--- src/rtl/usr_ctrl_pkg.sv ---
// ---------------------------------------------------------------------------
// usr_ctrl_pkg
// Shared definitions for the USR transfer controller:
//   - USR mode codes driven onto the shift register's Mode_In
//   - FSM state encoding of the controller
//   - bit_reverse helper used for MSB-first framing
// ---------------------------------------------------------------------------
package usr_ctrl_pkg;

    // USR mode codes
    localparam logic [1:0] NO_CHANGE     = 2'b00;
    localparam logic [1:0] SHIFT_RIGHT   = 2'b01;
    localparam logic [1:0] SHIFT_LEFT    = 2'b10;
    localparam logic [1:0] LOAD_PARALLEL = 2'b11;

    // Controller FSM state encoding
    localparam logic [2:0] ST_IDLE    = 3'd0;
    localparam logic [2:0] ST_LOAD    = 3'd1;
    localparam logic [2:0] ST_SHIFT   = 3'd2;
    localparam logic [2:0] ST_CAPTURE = 3'd3;
    localparam logic [2:0] ST_GAP     = 3'd4;

    // Reverse the low w bits of d (w in 1..8); bits at and above w return 0.
    function automatic logic [7:0] bit_reverse(input logic [7:0] d, input int w);
        logic [7:0] r;
        r = '0;
        for (int i = 0; i < 8; i++) begin
            if (i < w) begin
                r[i] = d[3'(w - 1 - i)];
            end
        end
        return r;
    endfunction

endpackage

--- src/rtl/usr_transfer_controller.sv ---
// ---------------------------------------------------------------------------
// usr_transfer_controller
// Sequences an attached universal shift register (USR) as a full-duplex word
// serializer/deserializer: parallel load, WIDTH right shifts, then hold and
// capture of the word that was shifted in.
//
// Parameters
//   WIDTH       shift length, equal to the attached USR width (2..8)
//   GAP_CYCLES  idle cycles after each word before Tx_Ready_Out returns (0..15)
//
// Ports
//   Clk_In                 in   clock, all state on posedge
//   Reset_N_In             in   asynchronous active-low reset
//   Tx_Valid_In            in   client word valid
//   Tx_Ready_Out           out  controller can accept a word (IDLE)
//   Tx_Data_In             in   word to transmit
//   Tx_Msb_First_In        in   bit order, sampled with the handshake
//   Rx_Valid_Out           out  one-cycle pulse, Rx_Data_Out valid
//   Rx_Data_Out            out  received word in the TX bit order
//   Busy_Out               out  high in every state except IDLE
//   Usr_Mode_Out           out  USR mode: 00 hold, 01 right, 11 load
//   Usr_Parallel_Data_Out  out  USR parallel load data
//   Usr_Parallel_Data_In   in   USR parallel contents
//   Abort_In               in   only with USR_CTRL_ABORT_EN defined: cancels
//                               a word in LOAD or SHIFT
//
// Build option: define USR_CTRL_ABORT_EN to add the Abort_In port.
//
// The USR updates on negedge, so every registered mode output set here on a
// posedge is applied by the USR half a cycle later. The USR serial out is
// bit0, so only right shifts are used; MSB-first framing is done by
// reversing the word on load and reversing the captured word.
// ---------------------------------------------------------------------------
module usr_transfer_controller
    import usr_ctrl_pkg::*;
#(
    parameter int WIDTH      = 8,
    parameter int GAP_CYCLES = 0
) (
    input  logic             Clk_In,
    input  logic             Reset_N_In,
    input  logic             Tx_Valid_In,
    output logic             Tx_Ready_Out,
    input  logic [WIDTH-1:0] Tx_Data_In,
    input  logic             Tx_Msb_First_In,
    output logic             Rx_Valid_Out,
    output logic [WIDTH-1:0] Rx_Data_Out,
    output logic             Busy_Out,
    output logic [1:0]       Usr_Mode_Out,
    output logic [WIDTH-1:0] Usr_Parallel_Data_Out,
    input  logic [WIDTH-1:0] Usr_Parallel_Data_In
`ifdef USR_CTRL_ABORT_EN
    ,
    input  logic             Abort_In
`endif
);

    localparam logic [3:0] BIT_LAST = 4'(WIDTH - 1);
    localparam logic [3:0] GAP_LAST = 4'(GAP_CYCLES - 1);

    logic [2:0]       state_reg,    state_next;
    logic [3:0]       bit_cnt_reg,  bit_cnt_next;
    logic [3:0]       gap_cnt_reg,  gap_cnt_next;
    logic             msb_reg,      msb_next;
    logic             tx_ready_reg, tx_ready_next;
    logic             busy_reg,     busy_next;
    logic [1:0]       mode_reg,     mode_next;
    logic [WIDTH-1:0] pdata_reg,    pdata_next;
    logic             rx_valid_reg, rx_valid_next;
    logic [WIDTH-1:0] rx_data_reg,  rx_data_next;

    logic             abort_req;
    logic [7:0]       tx_rev8;
    logic [7:0]       rx_rev8;
    logic [WIDTH-1:0] tx_word;
    logic [WIDTH-1:0] rx_word;

`ifdef USR_CTRL_ABORT_EN
    assign abort_req = Abort_In;
`else
    assign abort_req = 1'b0;
`endif

    assign tx_rev8 = bit_reverse(8'(Tx_Data_In), WIDTH);
    assign rx_rev8 = bit_reverse(8'(Usr_Parallel_Data_In), WIDTH);
    assign tx_word = Tx_Msb_First_In ? tx_rev8[WIDTH-1:0] : Tx_Data_In;
    // Order for the RX word comes from the latched flag, not the live input.
    assign rx_word = msb_reg ? rx_rev8[WIDTH-1:0] : Usr_Parallel_Data_In;

    always_comb begin
        state_next    = state_reg;
        bit_cnt_next  = bit_cnt_reg;
        gap_cnt_next  = gap_cnt_reg;
        msb_next      = msb_reg;
        tx_ready_next = tx_ready_reg;
        busy_next     = busy_reg;
        mode_next     = mode_reg;
        pdata_next    = pdata_reg;
        rx_valid_next = 1'b0;
        rx_data_next  = rx_data_reg;

        case (state_reg)
            ST_IDLE: begin
                if (Tx_Valid_In && tx_ready_reg) begin
                    state_next    = ST_LOAD;
                    msb_next      = Tx_Msb_First_In;
                    pdata_next    = tx_word;
                    mode_next     = LOAD_PARALLEL;
                    tx_ready_next = 1'b0;
                    busy_next     = 1'b1;
                end
            end

            ST_LOAD: begin
                if (abort_req) begin
                    state_next    = ST_IDLE;
                    mode_next     = NO_CHANGE;
                    tx_ready_next = 1'b1;
                    busy_next     = 1'b0;
                end else begin
                    state_next   = ST_SHIFT;
                    mode_next    = SHIFT_RIGHT;
                    bit_cnt_next = '0;
                end
            end

            ST_SHIFT: begin
                if (abort_req) begin
                    state_next    = ST_IDLE;
                    mode_next     = NO_CHANGE;
                    tx_ready_next = 1'b1;
                    busy_next     = 1'b0;
                end else if (bit_cnt_reg == BIT_LAST) begin
                    // WIDTH shift cycles done; hold so the USR is stable
                    // across the capture edge.
                    state_next = ST_CAPTURE;
                    mode_next  = NO_CHANGE;
                end else begin
                    bit_cnt_next = bit_cnt_reg + 4'd1;
                end
            end

            ST_CAPTURE: begin
                rx_data_next  = rx_word;
                rx_valid_next = 1'b1;
                mode_next     = NO_CHANGE;
                if (GAP_CYCLES > 0) begin
                    state_next   = ST_GAP;
                    gap_cnt_next = '0;
                end else begin
                    state_next    = ST_IDLE;
                    tx_ready_next = 1'b1;
                    busy_next     = 1'b0;
                end
            end

            ST_GAP: begin
                mode_next = NO_CHANGE;
                if (gap_cnt_reg == GAP_LAST) begin
                    state_next    = ST_IDLE;
                    tx_ready_next = 1'b1;
                    busy_next     = 1'b0;
                end else begin
                    gap_cnt_next = gap_cnt_reg + 4'd1;
                end
            end

            default: begin
                state_next    = ST_IDLE;
                mode_next     = NO_CHANGE;
                tx_ready_next = 1'b1;
                busy_next     = 1'b0;
            end
        endcase
    end

    always_ff @(posedge Clk_In or negedge Reset_N_In) begin
        if (!Reset_N_In) begin
            state_reg    <= ST_IDLE;
            bit_cnt_reg  <= '0;
            gap_cnt_reg  <= '0;
            msb_reg      <= 1'b0;
            tx_ready_reg <= 1'b1;
            busy_reg     <= 1'b0;
            mode_reg     <= NO_CHANGE;
            pdata_reg    <= '0;
            rx_valid_reg <= 1'b0;
            rx_data_reg  <= '0;
        end else begin
            state_reg    <= state_next;
            bit_cnt_reg  <= bit_cnt_next;
            gap_cnt_reg  <= gap_cnt_next;
            msb_reg      <= msb_next;
            tx_ready_reg <= tx_ready_next;
            busy_reg     <= busy_next;
            mode_reg     <= mode_next;
            pdata_reg    <= pdata_next;
            rx_valid_reg <= rx_valid_next;
            rx_data_reg  <= rx_data_next;
        end
    end

    assign Tx_Ready_Out          = tx_ready_reg;
    assign Busy_Out              = busy_reg;
    assign Usr_Mode_Out          = mode_reg;
    assign Usr_Parallel_Data_Out = pdata_reg;
    assign Rx_Valid_Out          = rx_valid_reg;
    assign Rx_Data_Out           = rx_data_reg;

endmodule

--- config.mk ---
export PLATFORM = asap7
export DESIGN_NAME = usr_transfer_controller
export DESIGN_NICKNAME = d
export VERILOG_FILES = /design/src/rtl/usr_ctrl_pkg.sv /design/src/rtl/usr_transfer_controller.sv
export SDC_FILE = /design/constraint.sdc
export NUM_CORES = 1
export LEC_CHECK = 0
export BUFFER_PORTS_ARGS = -buffer_cell BUFx2_ASAP7_75t_R
export CORE_MARGIN = 1
export CORE_UTILIZATION = 50
export CORNER = BC
export CTS_BUF_LIST = BUFx4_ASAP7_75t_R
export DETAILED_ROUTE_END_ITERATION = 8
export HOLD_SLACK_MARGIN = 15.0
export PLACE_DENSITY = 0.76
export SYNTH_ARGS = -nofsm -noshare
export SYNTH_HDL_FRONTEND = slang
export SYNTH_SLANG_ARGS = --single-unit
export TNS_END_PERCENT = 20
--- constraint.sdc ---
# times in ps, capacitances in fF
create_clock -name Clk_In -period 260 [get_ports Clk_In]
set_clock_uncertainty 10 [all_clocks]
set_input_delay 52 -clock Clk_In [delete_from_list [all_inputs] [get_ports Clk_In]]
set_output_delay 52 -clock Clk_In [all_outputs]
set_load 2 [all_outputs]
==> impl_results.html, run 1 <==
<table>
<tr><th>Metric</th><th>Value</th></tr>
<tr><th colspan="2">Placed design</th></tr>
<tr><td>Number of input and output port buffers inserted</td><td>40</td></tr>
<tr><td>HPWL Detailed</td><td>314 microns</td></tr>
<tr><td>Placement Cell Area</td><td>roughly 27 sq um</td></tr>
<tr><td>Placer Congestion</td><td>approximately 0.48</td></tr>
<tr><th colspan="2">Setup path</th></tr>
<tr><td>Worst reg2reg path endpoint</td><td>Busy_Out</td></tr>
<tr><td>R2r setup slk</td><td>between 70 and 80 ps</td></tr>
<tr><td>Startpoint type of the worst setup path</td><td>flop</td></tr>
<tr><td>Endpoint class of the critical path</td><td>output pin</td></tr>
<tr><td>Logic depth of the worst register-to-register path</td><td>3</td></tr>
<tr><td>Critical path arrival</td><td>about 150 ps</td></tr>
<tr><td>Start of the worst register-to-register path</td><td>Tx_Ready_Out</td></tr>
<tr><td>Maximum fanout along the worst path</td><td>10</td></tr>
<tr><td>Classification of the worst setup path</td><td>reg -&gt; out</td></tr>
<tr><td>Data required time of the critical path</td><td>around 200 ps</td></tr>
<tr><th colspan="2">Synth</th></tr>
<tr><td>Mapped Avg Cell Area</td><td>about 0.15 sq um</td></tr>
<tr><td>Sequential area share after synthesis</td><td>0.483</td></tr>
<tr><td>Count of cell types in the netlist</td><td>32</td></tr>
<tr><td>#FFs+latches synth</td><td>28</td></tr>
<tr><td>Number of instances in the synthesized netlist</td><td>150</td></tr>
<tr><td>Cell area after synthesis</td><td>22.0 sq um</td></tr>
<tr><td>Yosys Warn Count</td><td>1</td></tr>
<tr><th colspan="2">Floorplanning</th></tr>
<tr><td>Number of top-level pins</td><td>between 40 and 50</td></tr>
<tr><td>Die extent in y</td><td>around 8.6 microns</td></tr>
<tr><td>Die extent in x</td><td>between 8 and 9 microns</td></tr>
<tr><td>Site Rows</td><td>24</td></tr>
<tr><td>Initial core utilization</td><td>0.515</td></tr>
<tr><td>Area of the die</td><td>roughly 74 sq um</td></tr>
<tr><td>Floorplan core area</td><td>around 43 sq um</td></tr>
<tr><th colspan="2">Pwr</th></tr>
<tr><td>Cell-internal power</td><td>about 150 uW</td></tr>
<tr><td>Total power divided by cell area</td><td>7850 nW/um^2</td></tr>
<tr><td>Sw Ratio</td><td>0.302</td></tr>
<tr><td>Switching power of the nets</td><td>between 60 and 70 uW</td></tr>
<tr><td>Register share of total power</td><td>0.520</td></tr>
<tr><td>Combinational group share of total power</td><td>0.102</td></tr>
<tr><td>Peak supply drop</td><td>2.27 mV</td></tr>
<tr><td>Total power draw</td><td>between 200 and 250 uW</td></tr>
<tr><td>Clock share of power</td><td>0.378</td></tr>
<tr><td>Leakage power</td><td>approximately 15 nW</td></tr>
<tr><th colspan="2">Route</th></tr>
<tr><td>Initial DRT Pass Iterations</td><td>3</td></tr>
<tr><td>Total wire length</td><td>403 microns</td></tr>
<tr><td>Via count normalized by instance count</td><td>about 5.9</td></tr>
<tr><td>Wire length on M2</td><td>~140 microns</td></tr>
<tr><td>Initial DRC Count</td><td>53</td></tr>
<tr><td>Number of nets with antenna violations after detailed routing</td><td>0</td></tr>
<tr><td>DRC</td><td>0</td></tr>
<tr><td>DR vias</td><td>1,560</td></tr>
<tr><td>Avg WL per Cell</td><td>around 1.5 microns</td></tr>
<tr><td>M3 WL</td><td>between 200 and 250 microns</td></tr>
<tr><td>M4 wire length</td><td>a little over 30 microns</td></tr>
<tr><th colspan="2">Min path</th></tr>
<tr><td>HP Class</td><td>in -&gt; reg</td></tr>
<tr><td>Hold path cells</td><td>3</td></tr>
<tr><td>End of the worst hold path</td><td>Rx_Data_Out[1]</td></tr>
<tr><td>Hold Path Origin</td><td>Usr_Parallel_Data_In[1]</td></tr>
<tr><th colspan="2">Cells and area</th></tr>
<tr><td>Antenna Diode Count</td><td>0</td></tr>
<tr><td>Most frequent cells in the layout</td><td>41 x BUFx2, 33 x INVx1, 28 x DFFASRHQNx1, 28 x TIEHIx1, 13 x AO21x1</td></tr>
<tr><td>Leading cell type in the layout, fill and taps excluded</td><td>BUFx2</td></tr>
<tr><td>Final net count</td><td>roughly 240</td></tr>
<tr><td>Area of all placed cells without fillers</td><td>27.0 sq um</td></tr>
<tr><td>Area growth from synthesis to layout</td><td>22.8%</td></tr>
<tr><td>Proportion of layout cells with a drive suffix above 1</td><td>0.316</td></tr>
<tr><th colspan="2">Run status</th></tr>
<tr><td>Status</td><td>finished, final reports clean</td></tr>
<tr><th colspan="2">Global routing</th></tr>
<tr><td>Maximum number of pins on one net before global-route repair</td><td>29</td></tr>
<tr><td>Total global routing overflow</td><td>0</td></tr>
<tr><td>First-pass GRT wire length</td><td>between 600 and 700 microns</td></tr>
<tr><td>Vias in the first global route</td><td>roughly 1,500</td></tr>
<tr><td>GRT Util Overall</td><td>0.0675</td></tr>
<tr><th colspan="2">Clocking</th></tr>
<tr><td>Cts bufs inserted</td><td>3</td></tr>
<tr><td>Clock Sink Count</td><td>28</td></tr>
<tr><td>CTS tree</td><td>built</td></tr>
<tr><td>Skew-Pair Late Insertion Delay</td><td>42 ps</td></tr>
<tr><td>CTS clock-pin slew for the worst setup and hold paths</td><td>approximately 24 ps</td></tr>
<tr><td>Clock root buffer</td><td>BUFx4</td></tr>
<tr><td>H-tree depth</td><td>1</td></tr>
<tr><td>Buffers from clock root to sink, at most</td><td>2</td></tr>
<tr><td>Post-CTS resize count</td><td>0</td></tr>
<tr><th colspan="2">Timing</th></tr>
<tr><td>Crit share post-route</td><td>0.817</td></tr>
<tr><td>Setup repair after global routing missed its margin</td><td>no</td></tr>
<tr><td>Final Hold Slack</td><td>20.5 ps</td></tr>
<tr><td>Hold Fails Final Rpt</td><td>0</td></tr>
<tr><td>Total negative slack</td><td>0 ps</td></tr>
<tr><td>Max frequency</td><td>between 4 and 5 GHz</td></tr>
<tr><td>Post-layout minimum cycle time</td><td>between 200 and 250 ps</td></tr>
<tr><td>Slew Limit Headroom</td><td>0.709</td></tr>
<tr><td>Setup-failing EPs final</td><td>0</td></tr>
<tr><td>Slew @ Worst Pin</td><td>roughly 93 ps</td></tr>
<tr><td>Number of pins with negative max-slew slack in the final report</td><td>0</td></tr>
<tr><th colspan="2">Job</th></tr>
<tr><td>Max-cap violations</td><td>0</td></tr>
</table>
layer usage:
metal,share of wire,vias up,GRT usage
M3,0.51,92,0.140
M6,0,0,0
M2,0.35,845,0.141
M5,0.065,0,0.0279
M4,0.077,28,0.0191
M1,-,595,-
M7,0,-,0
synth_stat cells:
cell	n	area, sq um
AND2x2	2	0.175
AND3x1	5	0.437
AND4x1	1	0.102
AND5x1	1	0.117
AO21x1	13	1.14
AO221x1	1	0.146
AOI21x1	8	0.933
AOI221x1	1	0.204
BUFx12f	1	0.262
BUFx2	2	0.146
BUFx3	2	0.175
BUFx6f	3	0.437
DFFASRHQNx1	28	10.6
INVx1	33	1.44
INVx11	1	0.190
INVx2	1	0.0583
INVx3	1	0.0729
MAJx2	1	0.131
NAND2x1	5	0.437
NAND2x2	1	0.146
NOR2x1	5	0.437
OA211x2	7	0.816
OA21x2	1	0.102
OA31x2	4	0.875
OAI21x1	7	0.816
OR2x2	1	0.0875
OR2x6	1	0.175
OR3x1	5	0.437
OR4x1	2	0.204
OR5x1	4	0.467
TIEHIx1	1	0.0437
XOR2x2	1	0.160
timing repair:
action                                 in CTS  in global routing
endpoints found under the hold margin      16                  0
hold buffers                                1                  0
setup buffers                               0                  0
through the flow:
step / cells / setup slack, ps / util
finish: 263 / 47.6 / 0.633
global route: 263 / 42.7 / 0.633
CTS: 263 / 47.9 / 0.633
detailed placement: 258 / 76.8 / 0.622
global placement: 258 / 81.7 / 0.622
floorplan: 177 / 106 / -
power by group through the flow:
stage / clock [mW] / sequential (mW) / combinational [mW]
6_report: 0.0801 / 0.110 / 0.0217
5_1_grt: 0.0855 / 0.110 / 0.0229
4_1_cts: 0.0817 / 0.110 / 0.0216
3_5_place_dp: 0 / 0.114 / 0.0212
3_3_place_gp: 0 / 0.114 / 0.0208
2_1_floorplan: 0 / 0.114 / 0.00999
cells by family (layout without fill, tap and decap cells):
family / after synthesis / after routing / share of synthesized area
buf+inv: 44 / 82 / 0.127
compound gates: 42 / 42 / 0.229
simple gates: 33 / 33 / 0.147
flops: 28 / 28 / 0.483
fa+ha+maj: 1 / 1 / 0.00597
other cells: 1 / 28 / 0.00199
xor+xnor: 1 / 1 / 0.00729
area by class of cell:
type,count,area (sq um)
repair buffers,42,3.08
flip-flops and latches,28,10.6
clock buffers,3,0.306
clock inverters,1,0.0729
inverters,36,1.76
fillers,243,15.7
tie cells,28,1.22
multi-input cells,77,8.54
well taps,48,1.40
worst max path at each step:
stage                endpoint          from  slack (ps)
4_1_cts          Tx_Ready_Out  Tx_Ready_Out          48
2_1_floorplan  Rx_Data_Out[4]  state_reg[0]         106
5_1_grt          Tx_Ready_Out  Tx_Ready_Out          43
6_report         Tx_Ready_Out  Tx_Ready_Out          48
3_5_place_dp         Busy_Out  Tx_Ready_Out          77
3_3_place_gp         Busy_Out  Tx_Ready_Out          82
critical path, stage by stage, from the launching register on:
cell and delay [ps]:
DFFASRHQNx1 71, INVx3 18, BUFx2 19
Note: power is estimated with default switching activity, not from simulation.
==> run 2: changes to the inputs <==
Settings changed: PLACE_DENSITY 0.76 to 0.79.
Clock period 260 ps to 190 ps, I/O delays scaled along.
==> impl_results.html, run 2 (synthesis gave the netlist of run 1 again) <==
<table>
<tr><th>Metric</th><th>Value</th></tr>
<tr><th colspan="2">Cells and area</th></tr>
<tr><td>Layout Cells excl Fill</td><td>289 (+9.9%)</td></tr>
<tr><td>Proportion of layout cells with a drive suffix above 1</td><td>0.390 (+0.0738)</td></tr>
<tr><td>Most frequent cells in the layout</td><td>65 x BUFx2, 33 x INVx1, 28 x DFFASRHQNx1, 28 x TIEHIx1, 13 x AO21x1</td></tr>
<tr><td>Area growth from synthesis to layout</td><td>32.2%</td></tr>
<tr><td>Antenna Diode Count</td><td>0 (unchanged)</td></tr>
<tr><td>Filler Cell Count</td><td>231 (-4.9%)</td></tr>
<tr><td>Final net count</td><td>263 (+11%)</td></tr>
<tr><td>Leading cell type in the layout, fill and taps excluded</td><td>BUFx2</td></tr>
<tr><th colspan="2">Setup path</th></tr>
<tr><td>Startpoint type of the worst setup path</td><td>flop</td></tr>
<tr><td>Classification of the worst setup path</td><td>reg -&gt; out</td></tr>
<tr><td>R2r setup slk</td><td>29 ps (-44 ps)</td></tr>
<tr><td>Logic depth of the worst register-to-register path</td><td>4 (+1)</td></tr>
<tr><td>Maximum fanout along the worst path</td><td>6 (-4)</td></tr>
<tr><td>Worst reg2reg path endpoint</td><td>bit_cnt_reg[0]</td></tr>
<tr><td>Critical path arrival</td><td>121 ps (-29 ps)</td></tr>
<tr><td>Data required time of the critical path</td><td>142 ps (-56 ps)</td></tr>
<tr><td>Start of the worst register-to-register path</td><td>state_reg[1]</td></tr>
<tr><td>Endpoint class of the critical path</td><td>output pin</td></tr>
<tr><th colspan="2">Job</th></tr>
<tr><td>Max-cap violations</td><td>0 (unchanged)</td></tr>
<tr><th colspan="2">Pwr</th></tr>
<tr><td>Total power draw</td><td>293 uW (+38%)</td></tr>
<tr><td>Leakage power</td><td>16.8 nW (+11%)</td></tr>
<tr><td>Combinational group share of total power</td><td>0.143 (+0.041)</td></tr>
<tr><td>Register share of total power</td><td>0.515 (-0.005)</td></tr>
<tr><td>Sw Ratio</td><td>0.288 (-0.0147)</td></tr>
<tr><td>Cell-internal power</td><td>209 uW (+41%)</td></tr>
<tr><td>Switching power of the nets</td><td>84.2 uW (+31%)</td></tr>
<tr><td>Peak supply drop</td><td>4.22 mV (+86%)</td></tr>
<tr><td>Total power divided by cell area</td><td>10,100 nW/um^2 (+28%)</td></tr>
<tr><td>Clock share of power</td><td>0.341 (-0.037)</td></tr>
<tr><th colspan="2">Timing</th></tr>
<tr><td>Setup repair after global routing missed its margin</td><td>no</td></tr>
<tr><td>Setup-failing EPs final</td><td>0 (unchanged)</td></tr>
<tr><td>Total negative slack</td><td>0 ps (unchanged)</td></tr>
<tr><td>Slew @ Worst Pin</td><td>87.3 ps (-5.70 ps)</td></tr>
<tr><td>Max frequency</td><td>5.92 GHz</td></tr>
<tr><td>Number of pins with negative max-slew slack in the final report</td><td>0 (unchanged)</td></tr>
<tr><td>Post-layout minimum cycle time</td><td>between 150 and 200 ps</td></tr>
<tr><td>Hold Fails Final Rpt</td><td>0 (unchanged)</td></tr>
<tr><td>Crit share post-route</td><td>0.889</td></tr>
<tr><td>Slew Limit Headroom</td><td>0.727 (+0.0178)</td></tr>
<tr><td>Final Hold Slack</td><td>20.5 ps (-0.0247 ps)</td></tr>
<tr><td>Least setup slack across all paths after layout</td><td>21.0 ps (-26.6 ps)</td></tr>
<tr><th colspan="2">Placed design</th></tr>
<tr><td>Number of input and output port buffers inserted</td><td>40 (unchanged)</td></tr>
<tr><td>Worst slack at placement</td><td>32.3 ps (-44.5 ps)</td></tr>
<tr><td>HPWL Detailed</td><td>284 microns (-9.7%)</td></tr>
<tr><td>Placer Congestion</td><td>0.496 (+2.4%)</td></tr>
<tr><td>Placed Cells</td><td>261 (+1.2%)</td></tr>
<tr><th colspan="2">Route</th></tr>
<tr><td>M3 WL</td><td>195 microns (-4.4%)</td></tr>
<tr><td>Initial DRT Pass Iterations</td><td>3 (unchanged)</td></tr>
<tr><td>Initial DRC Count</td><td>58 (+9.4%)</td></tr>
<tr><td>Via count normalized by instance count</td><td>5.63 (-5.1%)</td></tr>
<tr><td>DR vias</td><td>1,627 (+4.3%)</td></tr>
<tr><td>Total wire length</td><td>402 microns (-0.25%)</td></tr>
<tr><td>DRC</td><td>0 (unchanged)</td></tr>
<tr><td>Number of nets with antenna violations after detailed routing</td><td>0 (unchanged)</td></tr>
<tr><td>M4 wire length</td><td>35 microns (+13%)</td></tr>
<tr><td>Wire length on M2</td><td>146 microns (+4.3%)</td></tr>
<tr><td>Avg WL per Cell</td><td>1.39 microns (-9.2%)</td></tr>
<tr><th colspan="2">Min path</th></tr>
<tr><td>Hold Path Origin</td><td>Usr_Parallel_Data_In[2]</td></tr>
<tr><td>End of the worst hold path</td><td>Rx_Data_Out[2]</td></tr>
<tr><td>HP Class</td><td>in -&gt; reg</td></tr>
<tr><td>Hold path cells</td><td>4 (+1)</td></tr>
<tr><th colspan="2">Floorplanning</th></tr>
<tr><td>Die extent in y</td><td>8.63 microns (unchanged)</td></tr>
<tr><td>Area of the die</td><td>74.5 sq um (unchanged)</td></tr>
<tr><td>Site Rows</td><td>24 (unchanged)</td></tr>
<tr><td>Floorplan core area</td><td>42.7 sq um (unchanged)</td></tr>
<tr><td>Number of top-level pins</td><td>41 (unchanged)</td></tr>
<tr><td>Initial core utilization</td><td>0.515 (unchanged)</td></tr>
<tr><td>Die extent in x</td><td>8.63 microns (unchanged)</td></tr>
<tr><th colspan="2">Clocking</th></tr>
<tr><td>Buffers from clock root to sink, at most</td><td>2 (unchanged)</td></tr>
<tr><td>Cts bufs inserted</td><td>3 (unchanged)</td></tr>
<tr><td>Post-cts hold buffer count</td><td>25 (+24)</td></tr>
<tr><td>Number of buffers added for setup after CTS</td><td>0 (unchanged)</td></tr>
<tr><td>Post-CTS resize count</td><td>0 (unchanged)</td></tr>
<tr><td>CTS clock-pin slew for the worst setup and hold paths</td><td>20 ps (-4 ps)</td></tr>
<tr><td>Skew-Pair Late Insertion Delay</td><td>40 ps (-2 ps)</td></tr>
<tr><td>H-tree depth</td><td>1 (unchanged)</td></tr>
<tr><td>Clock root buffer</td><td>BUFx4</td></tr>
<tr><td>Clock Sink Count</td><td>28 (unchanged)</td></tr>
<tr><td>CTS tree</td><td>built</td></tr>
<tr><th colspan="2">Global routing</th></tr>
<tr><td>GRT Util Overall</td><td>0.0684 (+0.000881)</td></tr>
<tr><td>Total global routing overflow</td><td>0 (unchanged)</td></tr>
<tr><td>Maximum number of pins on one net before global-route repair</td><td>28 (-3.4%)</td></tr>
<tr><td>Vias in the first global route</td><td>1,563 (+5.7%)</td></tr>
<tr><td>First-pass GRT wire length</td><td>675 microns (+1.7%)</td></tr>
<tr><th colspan="2">Run status</th></tr>
<tr><td>Status</td><td>finished, final reports clean</td></tr>
</table>
## run 2: power groups by stage
stage / registers (mW) / clock network [mW] / logic (mW)
2_1_floorplan: 0.156 / 0 / 0.0137
3_3_place_gp: 0.156 / 0 / 0.0288
3_5_place_dp: 0.156 / 0 / 0.0289
4_1_cts: 0.151 / 0.102 / 0.0410
5_1_grt: 0.151 / 0.107 / 0.0440
6_report: 0.151 / 0.100 / 0.0419
## run 2: how the worst max path moves through the flow
stage,endpoint,slack [ps],start,cells past startpoint
global placement,Busy_Out,34,state_reg[1],4
floorplan,Rx_Data_Out[4],36,state_reg[0],6
global route,Tx_Ready_Out,17,Tx_Ready_Out,2
detailed placement,bit_cnt_reg[0],32,state_reg[1],4
CTS,Tx_Ready_Out,21,Tx_Ready_Out,2
finish,Tx_Ready_Out,21,Tx_Ready_Out,2
## run 2: cell type report
type,instances,area [sq um],share of cell area
clock buffer,3,0.306,0.0105
inverter,36,1.76,0.0607
multi-input combinational,77,8.54,0.294
sequential,28,10.6,0.365
tap,48,1.40,0.0482
tie,28,1.22,0.0421
timing repair buffer,69,5.21,0.179
## run 2: layer usage
| layer | part of all wire | vias to the layer above | GRT usage |
|---|---|---|---|
| M4 | 0.087 | 27 | 0.0185 |
| M6 | 0 | 0 | 0 |
| M5 | 0.062 | 0 | 0.0325 |
| M1 | - | 648 | - |
| M2 | 0.36 | 870 | 0.146 |
| M3 | 0.49 | 82 | 0.137 |
| M7 | 0 | - | 0 |
## run 2: per-stage QoR
step	utilization	cell area (sq um)
after floorplan	-	23.2
after global placement	0.631	26.9
after detailed placement	0.631	26.9
after CTS	0.681	29.1
after global routing	0.681	29.1
final	0.681	29.1
## run 2: critical path: stages (launching register included)
cell and delay (ps):
DFFASRHQNx1 51, INVx3 12, BUFx2 17
==> run 3: changes to the inputs <==
--- a/config.mk
+++ b/config.mk
@@ -8,3 +8,2 @@
 export BUFFER_PORTS_ARGS = -buffer_cell BUFx2_ASAP7_75t_R
-export CORE_MARGIN = 1
 export CORE_UTILIZATION = 50
==> constraint.sdc (replaced) <==
# times in ps, capacitances in fF
create_clock -name Clk_In -period 190 [get_ports Clk_In]
set_clock_uncertainty 10 [all_clocks]
set_input_delay 28.5 -clock Clk_In [delete_from_list [all_inputs] [get_ports Clk_In]]
set_output_delay 28.5 -clock Clk_In [all_outputs]
set_load 2 [all_outputs]
==> impl_results.html, run 3 (synthesis gave the netlist of run 1 again) <==
<table>
<tr><th>Metric</th><th>Value</th></tr>
<tr><th colspan="2">Clocking</th></tr>
<tr><td>CTS clock-pin slew for the worst setup and hold paths</td><td>21 ps (about the same)</td></tr>
<tr><td>H-tree depth</td><td>1 (unchanged)</td></tr>
<tr><td>Post-CTS resize count</td><td>0 (unchanged)</td></tr>
<tr><td>Clock root buffer</td><td>BUFx4</td></tr>
<tr><td>Number of buffers added for setup after CTS</td><td>0 (unchanged)</td></tr>
<tr><td>Cts bufs inserted</td><td>3 (unchanged)</td></tr>
<tr><td>Clock Sink Count</td><td>28 (unchanged)</td></tr>
<tr><td>Skew-Pair Late Insertion Delay</td><td>41 ps (about the same)</td></tr>
<tr><td>Buffers from clock root to sink, at most</td><td>2 (unchanged)</td></tr>
<tr><td>CTS tree</td><td>built</td></tr>
<tr><td>Post-cts hold buffer count</td><td>55 (+120%)</td></tr>
<tr><th colspan="2">Job</th></tr>
<tr><td>Max-cap violations</td><td>0 (unchanged)</td></tr>
<tr><th colspan="2">Setup path</th></tr>
<tr><td>Startpoint type of the worst setup path</td><td>flop</td></tr>
<tr><td>Most used cell, CP</td><td>BUFx6f</td></tr>
<tr><td>Data required time of the critical path</td><td>210 ps (+68 ps)</td></tr>
<tr><td>Slowest CP cell</td><td>DFFASRHQNx1</td></tr>
<tr><td>Maximum fanout along the worst path</td><td>15 (+9)</td></tr>
<tr><td>Classification of the worst setup path</td><td>reg -&gt; reg</td></tr>
<tr><td>Crit-path max cell delay</td><td>58 ps (+7 ps)</td></tr>
<tr><td>Endpoint class of the critical path</td><td>flop</td></tr>
<tr><td>Critical path arrival</td><td>183 ps (+63 ps)</td></tr>
<tr><td>Cell-by-cell listing of the critical path</td><td>BUFx6f, AND4x1, BUFx6f, AOI21x1, BUFx2</td></tr>
<tr><th colspan="2">Timing</th></tr>
<tr><td>Total negative slack</td><td>0 ps (unchanged)</td></tr>
<tr><td>Least setup slack across all paths after layout</td><td>26.5 ps (+5.48 ps)</td></tr>
<tr><td>Crit share post-route</td><td>0.860 (-0.0288)</td></tr>
<tr><td>Setup-failing EPs final</td><td>0 (unchanged)</td></tr>
<tr><td>Slew @ Worst Pin</td><td>89.7 ps (+2.46 ps)</td></tr>
<tr><td>Number of pins with negative max-slew slack in the final report</td><td>0 (unchanged)</td></tr>
<tr><td>Max frequency</td><td>6.12 GHz (+3.4%)</td></tr>
<tr><td>Post-layout minimum cycle time</td><td>163 ps (-5.48 ps)</td></tr>
<tr><td>Hold Fails Final Rpt</td><td>0 (unchanged)</td></tr>
<tr><td>Slew Limit Headroom</td><td>0.720 (-0.00770)</td></tr>
<tr><td>Setup repair after global routing missed its margin</td><td>no</td></tr>
<tr><th colspan="2">Global routing</th></tr>
<tr><td>Total global routing overflow</td><td>0 (unchanged)</td></tr>
<tr><td>First-pass GRT wire length</td><td>768 microns (+14%)</td></tr>
<tr><td>GRT Util Overall</td><td>0.0782 (+0.00981)</td></tr>
<tr><td>Maximum number of pins on one net before global-route repair</td><td>28 (unchanged)</td></tr>
<tr><td>Vias in the first global route</td><td>1,764 (+13%)</td></tr>
<tr><th colspan="2">Cells and area</th></tr>
<tr><td>Leading cell type in the layout, fill and taps excluded</td><td>BUFx2</td></tr>
<tr><td>Final net count</td><td>293 (+11%)</td></tr>
<tr><td>Layout Utilization</td><td>0.732 (+0.0512)</td></tr>
<tr><td>Area growth from synthesis to layout</td><td>42.1%</td></tr>
<tr><td>Most frequent cells in the layout</td><td>95 x BUFx2, 33 x INVx1, 28 x DFFASRHQNx1, 28 x TIEHIx1, 13 x AO21x1</td></tr>
<tr><td>Proportion of layout cells with a drive suffix above 1</td><td>0.458 (+0.0675)</td></tr>
<tr><td>Antenna Diode Count</td><td>0 (unchanged)</td></tr>
<tr><th colspan="2">Route</th></tr>
<tr><td>Initial DRC Count</td><td>41 (-29%)</td></tr>
<tr><td>Avg WL per Cell</td><td>1.45 microns (+4.1%)</td></tr>
<tr><td>Total wire length</td><td>462 microns (+15%)</td></tr>
<tr><td>Initial DRT Pass Iterations</td><td>2 (-1)</td></tr>
<tr><td>DR vias</td><td>1,804 (+11%)</td></tr>
<tr><td>DRC</td><td>0 (unchanged)</td></tr>
<tr><td>Number of nets with antenna violations after detailed routing</td><td>0 (unchanged)</td></tr>
<tr><td>Via count normalized by instance count</td><td>5.66 (+0.45%)</td></tr>
<tr><th colspan="2">Min path</th></tr>
<tr><td>HP Class</td><td>in -&gt; reg</td></tr>
<tr><th colspan="2">Run status</th></tr>
<tr><td>Status</td><td>finished, final reports clean</td></tr>
<tr><th colspan="2">Floorplanning</th></tr>
<tr><td>Initial core utilization</td><td>0.515 (unchanged)</td></tr>
<tr><td>Area of the die</td><td>74.5 sq um (unchanged)</td></tr>
<tr><td>Floorplan core area</td><td>42.7 sq um (unchanged)</td></tr>
<tr><td>Site Rows</td><td>24 (unchanged)</td></tr>
<tr><td>Number of top-level pins</td><td>41 (unchanged)</td></tr>
<tr><td>Die extent in x</td><td>8.63 microns (unchanged)</td></tr>
<tr><td>Die extent in y</td><td>8.63 microns (unchanged)</td></tr>
<tr><th colspan="2">Placed design</th></tr>
<tr><td>Worst slack at placement</td><td>32.3 ps (unchanged)</td></tr>
<tr><td>HPWL Detailed</td><td>284 microns (unchanged)</td></tr>
<tr><td>Number of input and output port buffers inserted</td><td>40 (unchanged)</td></tr>
<tr><td>Placer Congestion</td><td>0.496 (unchanged)</td></tr>
<tr><th colspan="2">Pwr</th></tr>
<tr><td>Leakage power</td><td>18.6 nW (+11%)</td></tr>
<tr><td>Peak supply drop</td><td>5.06 mV (+20%)</td></tr>
<tr><td>Total power divided by cell area</td><td>9740 nW/um^2 (-3.4%)</td></tr>
</table>
## run 3: changes by cell type in the layout (fill, tap and decap cells not counted), sizes merged
cell	delta
BUF	+30
## run 3: where the power goes
part / leakage, nW / total (mW) / switching (mW) / internal (mW)
registers: 3.18 / 0.151 / 0 / 0.151
clock network: 0.228 / 0.101 / 0.0624 / 0.0385
logic: 15.2 / 0.0523 / 0.0256 / 0.0267
## run 3: final timing paths
kind                                     startpoint                        to  slack, ps  cells after the start
max                                    state_reg[1]  Usr_Parallel_Data_Out[7]         27                      5
min                         Usr_Parallel_Data_In[2]            Rx_Data_Out[5]         16                      5
max reg2reg                            state_reg[1]  Usr_Parallel_Data_Out[7]         27                      5
min reg2reg                Usr_Parallel_Data_Out[0]  Usr_Parallel_Data_Out[0]         28                      1
max in group asynchronous                Reset_N_In  Usr_Parallel_Data_Out[4]        100                      6
min in group asynchronous                Reset_N_In              Tx_Ready_Out         25                      6
## run 3: per-layer routing
layer	track usage	wire (microns)
M3	0.174	248
M4	0.0201	34
M7	0	0
M2	0.151	152
M5	0.0331	26
M6	0	0
## run 3: layout make-up
type | instances | area (sq um)
multi-input cells | 77 | 8.54
fillers | 205 | 11.4
tie cells | 28 | 1.22
clock buffers | 3 | 0.306
repair buffers | 99 | 7.39
inverters | 36 | 1.76
well taps | 48 | 1.40
flip-flops and latches | 28 | 10.6
## run 3: metrics by stage
stage                     power (mW)  hold WS, ps  area [sq um]  instances
after global routing           0.312         16.0          31.2        319
after detailed placement       0.185         28.3          26.9        261
after floorplan                0.170        -7.29          23.2        177
after global placement         0.185         28.2          26.9        261
final                          0.304         15.6          31.2        319
after CTS                      0.303         15.2          31.2        319
## run 3: worst max-delay path: cells and delay by family, from the launching register on
| family | cells | cell delay [ps] |
|---|---|---|
| simple gates | 1 | 17 |
| flops | 1 | 58 |
| compound gates | 1 | 10 |
| buf+inv | 3 | 55 |
